`src/rtl/load_store_unit_pkg.sv`:
```
// Shared types and funct3 encodings for the load/store unit and its lane aligner.
package load_store_unit_pkg;

   typedef enum logic [1:0] {
      IDLE  = 2'd0,
      REQ   = 2'd1,
      DONE  = 2'd2,
      FAULT = 2'd3
   } ls_state_t;

   localparam logic [2:0] LS_F3__B  = 3'b000;
   localparam logic [2:0] LS_F3__H  = 3'b001;
   localparam logic [2:0] LS_F3__W  = 3'b010;
   localparam logic [2:0] LS_F3__BU = 3'b100;
   localparam logic [2:0] LS_F3__HU = 3'b101;

endpackage

```
`src/rtl/load_store_unit_lane_align.sv`:
```
// Combinational byte-lane logic: store replication/strobes, load extraction,
// and misalignment / illegal-funct3 detection.
module ls_lane_align
   import load_store_unit_pkg::*;
(
   input  logic [2:0]  funct3_i,
   input  logic        write_i,
   input  logic [1:0]  addr_lo_i,
   input  logic [31:0] store_data_i,
   input  logic [31:0] rdata_i,
   output logic [31:0] wdata_o,
   output logic [3:0]  wstrb_o,
   output logic [31:0] load_word_o,
   output logic        fault_o
);

   logic [31:0] rsh;
   logic [15:0] rhalf;

   assign rsh   = rdata_i >> {addr_lo_i, 3'b000};
   assign rhalf = addr_lo_i[1] ? rdata_i[31:16] : rdata_i[15:0];

   always_comb begin
      wdata_o     = 32'd0;
      wstrb_o     = 4'd0;
      load_word_o = 32'd0;
      fault_o     = 1'b0;
      case (funct3_i)
         LS_F3__B: begin
            wdata_o     = {4{store_data_i[7:0]}};
            wstrb_o     = 4'b0001 << addr_lo_i;
            load_word_o = {{24{rsh[7]}}, rsh[7:0]};
         end
         LS_F3__H: begin
            fault_o     = addr_lo_i[0];
            wdata_o     = {2{store_data_i[15:0]}};
            wstrb_o     = addr_lo_i[1] ? 4'b1100 : 4'b0011;
            load_word_o = {{16{rhalf[15]}}, rhalf};
         end
         LS_F3__W: begin
            fault_o     = |addr_lo_i;
            wdata_o     = store_data_i;
            wstrb_o     = 4'b1111;
            load_word_o = rdata_i;
         end
         // Unsigned variants exist only for loads.
         LS_F3__BU: begin
            fault_o     = write_i;
            load_word_o = {24'd0, rsh[7:0]};
         end
         LS_F3__HU: begin
            fault_o     = write_i | addr_lo_i[0];
            load_word_o = {16'd0, rhalf};
         end
         default: fault_o = 1'b1;
      endcase
      if (!write_i) begin
         wdata_o = 32'd0;
         wstrb_o = 4'd0;
      end
   end

endmodule

```
`src/rtl/load_store_unit.sv`:
```
// Multicycle load/store engine: latches a request on start, runs one
// req/ready memory transaction, and registers the extended load result.
module load_store_unit
   import load_store_unit_pkg::*;
#(
   parameter int ADDR_WIDTH = 32,
   parameter int DATA_WIDTH = 32
) (
   input  logic                  clk,
   input  logic                  reset,
   input  logic                  cfsm__ls_start,
   input  logic                  cfsm__ls_write,
   input  logic [2:0]            funct3,
   input  logic [ADDR_WIDTH-1:0] addr,
   input  logic [DATA_WIDTH-1:0] store_data,
   output logic                  ls_busy,
   output logic                  ls_done,
   output logic                  ls_fault,
   output logic [DATA_WIDTH-1:0] load_data,
   output logic                  mem__req,
   output logic                  mem__we,
   output logic [ADDR_WIDTH-1:0] mem__addr,
   output logic [DATA_WIDTH-1:0] mem__wdata,
   output logic [3:0]            mem__wstrb,
   input  logic [DATA_WIDTH-1:0] mem__rdata,
   input  logic                  mem__ready,
   output ls_state_t             dbg_state_o
);

   ls_state_t             state_q, state_d;
   logic [ADDR_WIDTH-1:0] addr_q;
   logic [2:0]            f3_q;
   logic                  we_q;
   logic [DATA_WIDTH-1:0] sd_q;
   logic [DATA_WIDTH-1:0] load_data_q;

   logic        idle;
   logic        in_req;
   logic [2:0]  f3_s;
   logic        we_s;
   logic [1:0]  addr_lo_s;
   logic [31:0] sd_s;
   logic [31:0] lane_wdata;
   logic [3:0]  lane_wstrb;
   logic [31:0] lane_load;
   logic        lane_fault;

   assign idle   = (state_q == IDLE);
   assign in_req = (state_q == REQ);

   // In IDLE the aligner checks the live request for the fault decision;
   // afterwards it works on the latched copy so request outputs stay stable.
   assign f3_s      = idle ? funct3         : f3_q;
   assign we_s      = idle ? cfsm__ls_write : we_q;
   assign addr_lo_s = idle ? addr[1:0]      : addr_q[1:0];
   assign sd_s      = idle ? store_data     : sd_q;

   ls_lane_align u_lane_align (
      .funct3_i     (f3_s),
      .write_i      (we_s),
      .addr_lo_i    (addr_lo_s),
      .store_data_i (sd_s),
      .rdata_i      (mem__rdata),
      .wdata_o      (lane_wdata),
      .wstrb_o      (lane_wstrb),
      .load_word_o  (lane_load),
      .fault_o      (lane_fault)
   );

   always_ff @(posedge clk) begin
      if (reset) begin
         state_q     <= IDLE;
         addr_q      <= '0;
         f3_q        <= 3'd0;
         we_q        <= 1'b0;
         sd_q        <= '0;
         load_data_q <= '0;
      end else begin
         state_q <= state_d;
         if (idle && cfsm__ls_start) begin
            addr_q <= addr;
            f3_q   <= funct3;
            we_q   <= cfsm__ls_write;
            sd_q   <= store_data;
         end
         if (in_req && mem__ready && !we_q) begin
            load_data_q <= lane_load;
         end
      end
   end

   always_comb begin
      state_d = state_q;
      case (state_q)
         IDLE:    if (cfsm__ls_start) state_d = lane_fault ? FAULT : REQ;
         REQ:     if (mem__ready) state_d = DONE;
         DONE:    state_d = IDLE;
         FAULT:   state_d = IDLE;
         default: state_d = IDLE;
      endcase
   end

   assign ls_busy     = !idle;
   assign ls_done     = (state_q == DONE);
   assign ls_fault    = (state_q == FAULT);
   assign load_data   = load_data_q;
   assign mem__req    = in_req;
   assign mem__we     = in_req & we_q;
   assign mem__addr   = in_req ? {addr_q[ADDR_WIDTH-1:2], 2'b00} : '0;
   assign mem__wdata  = in_req ? lane_wdata : '0;
   assign mem__wstrb  = in_req ? lane_wstrb : 4'd0;
   assign dbg_state_o = state_q;

endmodule

```
`config.mk`:
```
export PLATFORM = asap7
export DESIGN_NAME = load_store_unit
export DESIGN_NICKNAME = d
export VERILOG_FILES = /design/src/rtl/load_store_unit_pkg.sv /design/src/rtl/load_store_unit_lane_align.sv /design/src/rtl/load_store_unit.sv
export SDC_FILE = /design/constraint.sdc
export NUM_CORES = 1
export LEC_CHECK = 0
export ABC_AREA = 1
export BUFFER_PORTS_ARGS = -buffer_cell BUFx2_ASAP7_75t_R
export CAP_MARGIN = 20
export CORE_MARGIN = 3
export CORE_UTILIZATION = 35
export CORNER = TC
export CTS_BUF_LIST = BUFx4_ASAP7_75t_R
export DETAILED_ROUTE_END_ITERATION = 10
export PLACE_DENSITY = 0.56
export REMOVE_ABC_BUFFERS = 1
export SLEW_MARGIN = 0
export SYNTH_ARGS = -nofsm -noshare
export SYNTH_HDL_FRONTEND = slang
export SYNTH_SLANG_ARGS = --single-unit
```
`constraint.sdc`:
```
# times in ps, capacitances in fF
create_clock -name clk -period 870 [get_ports clk]
set_input_delay 43.5 -clock clk [delete_from_list [all_inputs] [get_ports clk]]
set_output_delay 43.5 -clock clk [all_outputs]
set_load 1 [all_outputs]
```
==> results of run 1 <==
worst paths after layout:
path         cells after the start      startpoint       endpoint  slack (ps)
min reg2reg                      1       addr_q[1]      addr_q[1]          60
min                              3        addr[20]     addr_q[20]           4
max reg2reg                      8  dbg_state_o[1]   load_data[2]         226
max                              8  dbg_state_o[1]  mem__wstrb[3]         158
cell families (layout without fill, tap and decap cells):
logic type             Yosys count  in the layout  synth area share
AO/OA/AOI/OAI                  353            353             0.399
buffers and inverters          174            430             0.105
other                            1              2          0.000466
flip-flops                     102            102             0.317
AND/OR/NAND/NOR                183            183             0.178
final cells by class:
cell class                 instances  area, um^2  share of cell area
multi-input combinational        536        54.1               0.463
sequential                       102        29.8               0.254
timing repair buffer             309        22.8               0.194
inverter                         105        4.69              0.0401
tap                              118        3.44              0.0294
clock inverter                     7        1.22              0.0105
clock buffer                       9       0.919             0.00785
tie                                2      0.0875            0.000748
cells in the final DEF, fill, tap and decap left out, types with 2 or more instances in the layout:
cell / instances
BUFx2: 301
INVx1: 99
OAI21x1: 29
OR3x1: 3
BUFx3: 7
AND2x2: 11
NAND2x1: 60
AOI22x1: 10
OAI22x1: 2
AND3x1: 47
TIELOx1: 2
NAND3x1: 4
INVx6: 2
BUFx4: 9
AO21x1: 95
OR4x1: 4
INVx2: 5
OA21x2: 88
NOR2x1: 42
NAND2x2: 2
AND4x1: 9
OA211x2: 26
AOI21x1: 103
DFFHQNx1: 101
CKINVDCx8: 2
INVx5: 2
stage by stage:
stage | area (um^2) | instances | worst slack, ps | total power, mW | util
4_1_cts | 116 | 1175 | 151 | 0.497 | 0.447
3_5_place_dp | 108 | 1079 | 223 | 0.411 | 0.416
3_3_place_gp | 108 | 1078 | 231 | 0.410 | 0.415
2_1_floorplan | 88.6 | 745 | 34.6 | 0.366 | -
6_report | 117 | 1188 | 158 | 0.495 | 0.450
5_1_grt | 117 | 1188 | 121 | 0.515 | 0.450
tightest hold or removal path, cell delays in order:
cell	delay, ps
BUFx2	15
BUFx2	17
OA21x2	22
what timing repair did:
action	in CTS	in global routing
setup buffers	0	0
endpoints found under the hold margin	80	13
hold buffers	80	13
resized for setup	0	0
layer usage:
| metal | wire, um | vias up | global-route usage |
|---|---|---|---|
| M1 | - | 3240 | - |
| M2 | 1090 | 4293 | 0.140 |
| M3 | 1220 | 452 | 0.117 |
| M4 | 445 | 104 | 0.0539 |
| M5 | 195 | 0 | 0.0278 |
| M6 | 0 | 0 | 0 |
| M7 | 0 | - | 0 |
power by group through the flow:
stage / clock [mW] / sequential (mW) / combinational (mW)
global placement: 0 / 0.184 / 0.225
finish: 0.0838 / 0.178 / 0.233
CTS: 0.0852 / 0.178 / 0.234
detailed placement: 0 / 0.184 / 0.227
global route: 0.0890 / 0.179 / 0.247
floorplan: 0 / 0.189 / 0.177
state kept, by name (all words and copies together) (netlist names):
name	flops
addr_q	32
dbg_state_o	2
f3_q	3
load_data	32
sd_q	32
we_q	1
==> flow_summary.json, run 1 <==
{
  "die_w_um": 22.4,
  "start_util": 0.361,
  "worst_hold_path_type": "primary input to flip-flop",
  "yosysSeqAreaShare": 0.317,
  "syn-cell-area_um2": 93.8,
  "power.share.switching": 0.421,
  "core_um2": 260,
  "cts_buffer_depth": 2,
  "place.gp.congestion": 0.540,
  "ys_ff_latch": 102,
  "row_count": 59,
  "clkLatencyLatePin_ps": 70,
  "pwr-share-seq": 0.360,
  "antenna_cells": 0,
  "synthArstFlopShare": 0,
  "vias_per_cell": 6.81,
  "power.density_nw_per_um2": 4230,
  "ys_warn_count": 1,
  "vias": 8089,
  "cp-start-kind": "flip-flop",
  "yosysMostFrequentCell": "AOI21x1",
  "fin_crit_sh": 0.818,
  "htreeDepth": 3,
  "nets": 1169,
  "final.min_clock_period_ps": 712,
  "cts.sinks": 102,
  "worstPathArrival_ps": 669,
  "wirelength_um": 2960,
  "drt_first_pass_iters": 4,
  "grt_pass1_vias": 7509,
  "p_sw_mw": 0.208,
  "fillCellCount": 1492,
  "areaGrowthSynthToFinish_pct": 24.7,
  "finalHoldViolCount": 0,
  "avgSynthCellArea_um2": 0.115,
  "status": "finished, final reports clean",
  "clock_skew_ps": 6.36,
  "maxSlewViolCount": 0,
  "critical_path_class": "flip-flop to output port",
  "fmax_ghz": 1.40,
  "cts_buffers": 9,
  "cts_root_buffer": "BUFx4",
  "worst-path-buf-inv": 2,
  "synth_top_cell_area_share": 0.317,
  "synth_cells": 813,
  "wire_per_inst_um": 2.49,
  "grt_usage": 0.0683,
  "drv_cap": 0,
  "ys.flop_type": "DFFHQNx1",
  "tritoncts": "built",
  "die_y_um": 22.4,
  "crit_top_cell": "AOI21x1",
  "hpwlAfterDp_um": 2190,
  "leakagePower_nw": 102,
  "critPathMaxStageDelay_ps": 124,
  "synthTopCellsByCount": "103 x AOI21x1, 102 x DFFHQNx1, 101 x INVx1",
  "clkSlewWorstSetupHoldPaths_ps": 39,
  "ant_nets": 0,
  "synth.area.top_cells": "DFFHQNx1 32%, AOI21x1 13%, OA21x2 9.6%",
  "p_clk_frac": 0.169,
  "numPortBuffers": 208,
  "dieArea_um2": 500,
  "ioPinCount": 211,
  "grt_remaining_overflow": 0,
  "synth_cell_types": 24,
  "whs_ps": 4.09,
  "slowest_stage": "NOR2x1",
  "yosysTopAreaCell": "DFFHQNx1",
  "irDropWorstVdd_mv": 1.29,
  "tightest_slew_ps": 268,
  "worstPathCellList": "NAND2x2 -> INVx2 -> AOI21x1 -> NAND2x2 -> NOR2x1 -> AOI21x1 -> AOI21x1 -> BUFx2",
  "drt_iter0_drc": 149,
  "critPathMaxFanout": 42,
  "combPwrFrac": 0.471,
  "drive_gt1_frac": 0.430,
  "cp_top_family": "simple AND/OR/NAND/NOR gates",
  "grt_setup_unrepaired": "false",
  "slew_headroom": 0.162,
  "endpoint_kind": "output port",
  "setup_viol": 0,
  "grt_start_max_net_pins": 68,
  "internal_power_mw": 0.286,
  "crit_required_ps": 827,
  "setup_tns_ps": 0,
  "drc": 0,
  "grt_pass1_wl_um": 4330
}
(Power assumes the default switching activity.)
==> run 2: changes to the inputs <==
--- a/config.mk
+++ b/config.mk
@@ -5,7 +5,7 @@
 export SDC_FILE = /design/constraint.sdc
 export NUM_CORES = 1
 export LEC_CHECK = 0
-export ABC_AREA = 1
+export ABC_AREA = 0
 export BUFFER_PORTS_ARGS = -buffer_cell BUFx2_ASAP7_75t_R
 export CAP_MARGIN = 20
 export CORE_MARGIN = 3
@@ -13,7 +13,7 @@
 export CORNER = TC
 export CTS_BUF_LIST = BUFx4_ASAP7_75t_R
 export DETAILED_ROUTE_END_ITERATION = 10
-export PLACE_DENSITY = 0.56
+export PLACE_DENSITY = 0.58
 export REMOVE_ABC_BUFFERS = 1
 export SLEW_MARGIN = 0
 export SYNTH_ARGS = -nofsm -noshare
==> constraint.sdc (replaced) <==
# times in ps, capacitances in fF
create_clock -name clk -period 590 [get_ports clk]
set_input_delay 29.5 -clock clk [delete_from_list [all_inputs] [get_ports clk]]
set_output_delay 29.5 -clock clk [all_outputs]
set_load 1 [all_outputs]
==> run 2 against run 1 <==
Against the previous run:
- via count rose by 0.95%
- sequential share of layout area fell by 0.82 points
- first-iteration DRC count rose by 17%
- hold slack improved by 0.63 ps
- clock-buffer cell count did not move
- synthesized area fell by 0.79%
- clock skew fell by 0.82 ps
- worst setup slack got worse by 110 ps
==> flow_summary.json, run 2 <==
{
  "m2Wirelength_um": 1080,
  "dpl_cell_area_um2": 107,
  "fin_crit_sh": 0.913,
  "worstPathArrival_ps": 509,
  "drive_gt1_frac": 0.588,
  "finalHoldViolCount": 0,
  "irDropWorstVdd_mv": 1.85,
  "grt_remaining_overflow": 0,
  "worst_slack_ps": 51.4,
  "core_um2": 259,
  "ant_nets": 0,
  "clock_skew_ps": 5.53,
  "tritoncts": "built",
  "fillCellCount": 1379,
  "htreeDepth": 3,
  "yosysMostFrequentCell": "NAND2x1",
  "cts_root_buffer": "BUFx4",
  "avgSynthCellArea_um2": 0.123,
  "final_common_cell": "BUFx2",
  "final.min_clock_period_ps": 539,
  "wire_per_inst_um": 2.52,
  "crit_required_ps": 561,
  "critPathMaxFanout": 39,
  "areaGrowthSynthToFinish_pct": 29.9,
  "synthArstFlopShare": 0,
  "grt_pass1_wl_um": 4360,
  "hpwlAfterDp_um": 2160,
  "status": "finished, final reports clean",
  "grt_usage": 0.0686,
  "drc": 0,
  "yosysTopAreaCell": "DFFHQNx1",
  "ioPinCount": 211,
  "cp-start-kind": "flip-flop",
  "dp_slack_ps": 114,
  "wl_m3_um": 1210,
  "endpoint_kind": "output port",
  "die_w_um": 22.3,
  "ys_warn_count": 1,
  "cts.sinks": 102,
  "maxSlewViolCount": 0,
  "worst_hold_path_type": "primary input to flip-flop",
  "drt_iter0_drc": 174,
  "power.density_nw_per_um2": 5180,
  "grt_setup_unrepaired": "false",
  "synth_top_cell_area_share": 0.320,
  "antenna_cells": 0,
  "place.gp.congestion": 0.536,
  "drv_cap": 0,
  "synthTopCellsByCount": "120 x NAND2x1, 102 x DFFHQNx1, 95 x OA211x2",
  "wirelength_um": 2970,
  "final_area_um2": 121,
  "tightest_slew_ps": 210,
  "fmax_ghz": 1.86,
  "critical_path_class": "flip-flop to output port",
  "cts_buffer_depth": 2,
  "synth.area.top_cells": "DFFHQNx1 32%, OA211x2 12%, NAND2x1 11%",
  "drt_first_pass_iters": 4,
  "slew_headroom": 0.345,
  "setup_viol": 0,
  "vias": 8166,
  "layout_common_cells": "348 x BUFx2, 119 x NAND2x1, 102 x DFFHQNx1",
  "dp.cells": 1019,
  "nets": 1158,
  "syn-cell-area_um2": 93.1,
  "ys_ff_latch": 102,
  "start_util": 0.359,
  "numPortBuffers": 208,
  "grt_pass1_vias": 7497,
  "wl_m4_um": 486,
  "vias_per_cell": 6.94,
  "die_y_um": 22.3,
  "cts_buffers": 9,
  "dieArea_um2": 498,
  "row_count": 59,
  "final_cell_count_no_fill": 1177,
  "yosysSeqAreaShare": 0.320,
  "synth_cells": 754,
  "grt_start_max_net_pins": 104,
  "ys.flop_type": "DFFHQNx1",
  "clkSlewWorstSetupHoldPaths_ps": 37,
  "clkLatencyLatePin_ps": 71,
  "synth_cell_types": 35,
  "leakagePower_nw": 108
}
==> run 2: per-layer routing <==
metal / up-vias / track usage / part of all wire
M1: 3241 / - / -
M2: 4340 / 0.140 / 0.36
M3: 470 / 0.117 / 0.41
M4: 113 / 0.0558 / 0.16
M5: 2 / 0.0285 / 0.065
M6: 0 / 0 / 0
M7: - / 0 / 0
==> run 2: repair_timing <==
item | in CTS | in global routing
hold buffers | 130 | 10
gates resized for setup | 0 | 1
hold endpoints to repair | 84 | 10
setup buffers | 0 | 0
endpoints found under the setup margin | 0 | 1
==> run 2: worst paths after layout <==
path	to	from	slack, ps	depth (start not counted)
worst max-delay path	mem__wstrb[1]	dbg_state_o[1]	51	8
worst min-delay path	we_q	cfsm__ls_write	5	3
worst max register to register	load_data[24]	dbg_state_o[1]	115	7
worst min register to register	load_data[13]	load_data[13]	75	2
==> run 2: area by class of cell <==
class	instances	area, um^2	area share
flip-flops and latches	102	29.7	0.246
tie cells	2	0.0875	0.000724
inverters	54	2.43	0.0201
clock inverters	7	2.22	0.0183
clock buffers	9	0.919	0.00760
well taps	118	3.44	0.0285
repair buffers	358	26.9	0.222
multi-input cells	527	55.1	0.456
==> run 2: kinds of logic after synthesis <==
group                  after synthesis  synth area share
other                                1          0.000470
buffers and inverters              124            0.0880
DFF                                102             0.320
and+or+nand+nor                    257             0.245
AOI/OAI and AO/OA                  270             0.347
==> run 2: critical path, cell delays in order, from the launching register on <==
cell and delay, ps:
DFFHQNx1 94, AND2x4 49, INVx4 40, BUFx3 68
AND2x2 59, OA211x2 43, OA21x2 26, OA21x2 24
BUFx2 21
==> run 2: power breakdown <==
group	internal, mW	switching, mW	total, mW
Sequential	0.234	0.0182	0.252
Clock	0.0408	0.0922	0.133
Combinational	0.119	0.123	0.241
Total	0.393	0.233	0.626
==> run 2: metrics by stage <==
step / TNS (ps) / total power [mW] / hold WS (ps) / util
after floorplan: -3856 / 0.445 / 26.7 / -
after global placement: 0 / 0.485 / 65.1 / 0.413
after detailed placement: 0 / 0.485 / 65.2 / 0.413
after CTS: 0 / 0.628 / 0.227 / 0.461
after global routing: 0 / 0.650 / 0.0872 / 0.467
final: 0 / 0.626 / 4.72 / 0.467
==> run 3: changes to the inputs <==
--- a/config.mk
+++ b/config.mk
@@ -9,11 +9,12 @@
 export BUFFER_PORTS_ARGS = -buffer_cell BUFx2_ASAP7_75t_R
 export CAP_MARGIN = 20
 export CORE_MARGIN = 3
-export CORE_UTILIZATION = 35
+export CORE_UTILIZATION = 43
 export CORNER = TC
 export CTS_BUF_LIST = BUFx4_ASAP7_75t_R
+export CTS_CLUSTER_SIZE = 12
 export DETAILED_ROUTE_END_ITERATION = 10
-export PLACE_DENSITY = 0.58
+export PLACE_DENSITY = 0.68
 export REMOVE_ABC_BUFFERS = 1
 export SLEW_MARGIN = 0
 export SYNTH_ARGS = -nofsm -noshare
==> run 3 against run 2 <==
Against the previous run:
- the flow now finishes with violations (max-slew violations)
- hold slack got worse by 0.43 ps
- sequential share of layout area increased by 0.97 points
- maximum frequency decreased by 3.7%
- worst setup slack got worse by 21 ps
- critical path depth unchanged
- die area decreased by 14%
- clock-buffer cell count unchanged
- non-clock buffer count decreased by 34
- global-route usage increased by 0.59 points
- largest cell class unchanged
==> flow_summary.json, run 3 (synthesis results as in run 2) <==
{
  "vias_per_cell": 7.15,
  "pwr-share-seq": 0.414,
  "dieArea_um2": 429,
  "slowest_stage": "DFFHQNx1",
  "drc": 0,
  "htreeDepth": 3,
  "wirelength_um": 2810,
  "dp.cells": 1005,
  "grt_pass1_vias": 7371,
  "grt_start_max_net_pins": 132,
  "ioPinCount": 211,
  "place.gp.congestion": 0.563,
  "grt_setup_unrepaired": "false",
  "setup_viol": 0,
  "worst-path-buf-inv": 3,
  "worst_hold_path_type": "primary input to flip-flop",
  "numPortBuffers": 208,
  "grt_pass1_wl_um": 4090,
  "antenna_cells": 0,
  "clock_skew_ps": 5.64,
  "maxSlewViolCount": 51,
  "violations": "max-slew violations",
  "start_util": 0.444,
  "final.min_clock_period_ps": 559,
  "critPathMaxStageDelay_ps": 90,
  "critical_path_class": "flip-flop to output port",
  "final_cell_count_no_fill": 1131,
  "cts.sinks": 102,
  "drt_iter0_drc": 230,
  "power.density_nw_per_um2": 5230,
  "slew_headroom": -0.104,
  "core_um2": 209,
  "die_y_um": 20.7,
  "cp_top_family": "simple AND/OR/NAND/NOR gates",
  "endpoint_kind": "output port",
  "worstPathCellList": "AND2x4 -> INVx4 -> BUFx3 -> NAND2x1 -> NAND2x1 -> OA21x2 -> OA21x2 -> BUFx2",
  "cp-start-kind": "flip-flop",
  "postCtsSetupRepairBufs": 0,
  "tritoncts": "built",
  "critPathMaxFanout": 45,
  "leakagePower_nw": 104,
  "wire_per_inst_um": 2.48,
  "ant_nets": 0,
  "clkSlewWorstSetupHoldPaths_ps": 34,
  "worstPathArrival_ps": 530,
  "clkLatencyLatePin_ps": 69,
  "cts_buffers": 9,
  "row_count": 53,
  "power.share.switching": 0.363,
  "fillCellCount": 1147,
  "drive_gt1_frac": 0.574,
  "grt_remaining_overflow": 0,
  "fin_crit_sh": 0.948,
  "cts_resized": 0,
  "fin_util": 0.555,
  "die_w_um": 20.7,
  "irDropWorstVdd_mv": 2.06,
  "cts_buffer_depth": 2,
  "tightest_slew_ps": 353,
  "status": "complete, but fails checks",
  "drv_cap": 0,
  "hpwlAfterDp_um": 2030,
  "grt_usage": 0.0745,
  "layout_common_cells": "318 x BUFx2, 120 x NAND2x1, 102 x DFFHQNx1",
  "cts_root_buffer": "BUFx4",
  "internal_power_mw": 0.388,
  "final_common_cell": "BUFx2",
  "fmax_ghz": 1.79,
  "setup_tns_ps": 0,
  "areaGrowthSynthToFinish_pct": 25.0,
  "nets": 1124,
  "p_sw_mw": 0.221,
  "vias": 8081,
  "finalHoldViolCount": 0,
  "p_clk_frac": 0.195,
  "combPwrFrac": 0.391,
  "drt_first_pass_iters": 4,
  "crit_required_ps": 561
}
-- run 3: per-stage QoR --
step	power [mW]	hold slack, ps	cell area [um^2]	worst slack [ps]
after floorplan	0.445	26.7	87.3	-56.0
after global placement	0.483	65.2	106	124
after detailed placement	0.484	65.1	106	121
after CTS	0.606	0.00628	115	37.6
after global routing	0.628	0.149	116	9.67
final	0.609	4.29	116	30.8
-- run 3: worst paths after layout --
path	start	end	slack, ps	cells past startpoint
max reg2reg	dbg_state_o[1]	load_data[29]	113	7
max	dbg_state_o[1]	mem__wstrb[1]	31	8
min	addr[17]	addr_q[17]	4	3
min reg2reg	load_data[9]	load_data[9]	75	2
-- run 3: repair_timing --
action,in CTS,in global routing
hold buffers,87,23
endpoints found under the hold margin,83,23
endpoints found under the setup margin,0,0
-- run 3: final cells by class --
cell class	instances	area (um^2)	area share
Multi-Input combinational cell	527	55.1	0.474
Sequential cell	102	29.7	0.256
Timing Repair Buffer	324	23.8	0.204
Tap cell	106	3.09	0.0266
Inverter	54	2.43	0.0209
Clock inverter	7	1.18	0.0102
Clock buffer	9	0.919	0.00790
Tie cell	2	0.0875	0.000752
-- run 3: power groups by stage --
stage	Combinational [mW]	Sequential (mW)	Clock, mW
finish	0.238	0.252	0.119
detailed placement	0.222	0.261	0
global placement	0.222	0.261	0
global route	0.249	0.254	0.126
floorplan	0.185	0.260	0
CTS	0.234	0.252	0.120
-- run 3: tightest hold or removal path, delay by kind of cell --
| family | cells | cell delay (ps) |
|---|---|---|
| buffers and inverters | 2 | 32 |
| AO/OA/AOI/OAI | 1 | 30 |
-- run 3: layer usage --
layer,global-route usage,routed length (um),vias to the layer above
M2,0.152,1010,4327
M5,0.0354,202,0
M1,-,-,3173
M7,0,0,-
M6,0,0,0
M4,0.0463,378,122
M3,0.134,1210,459
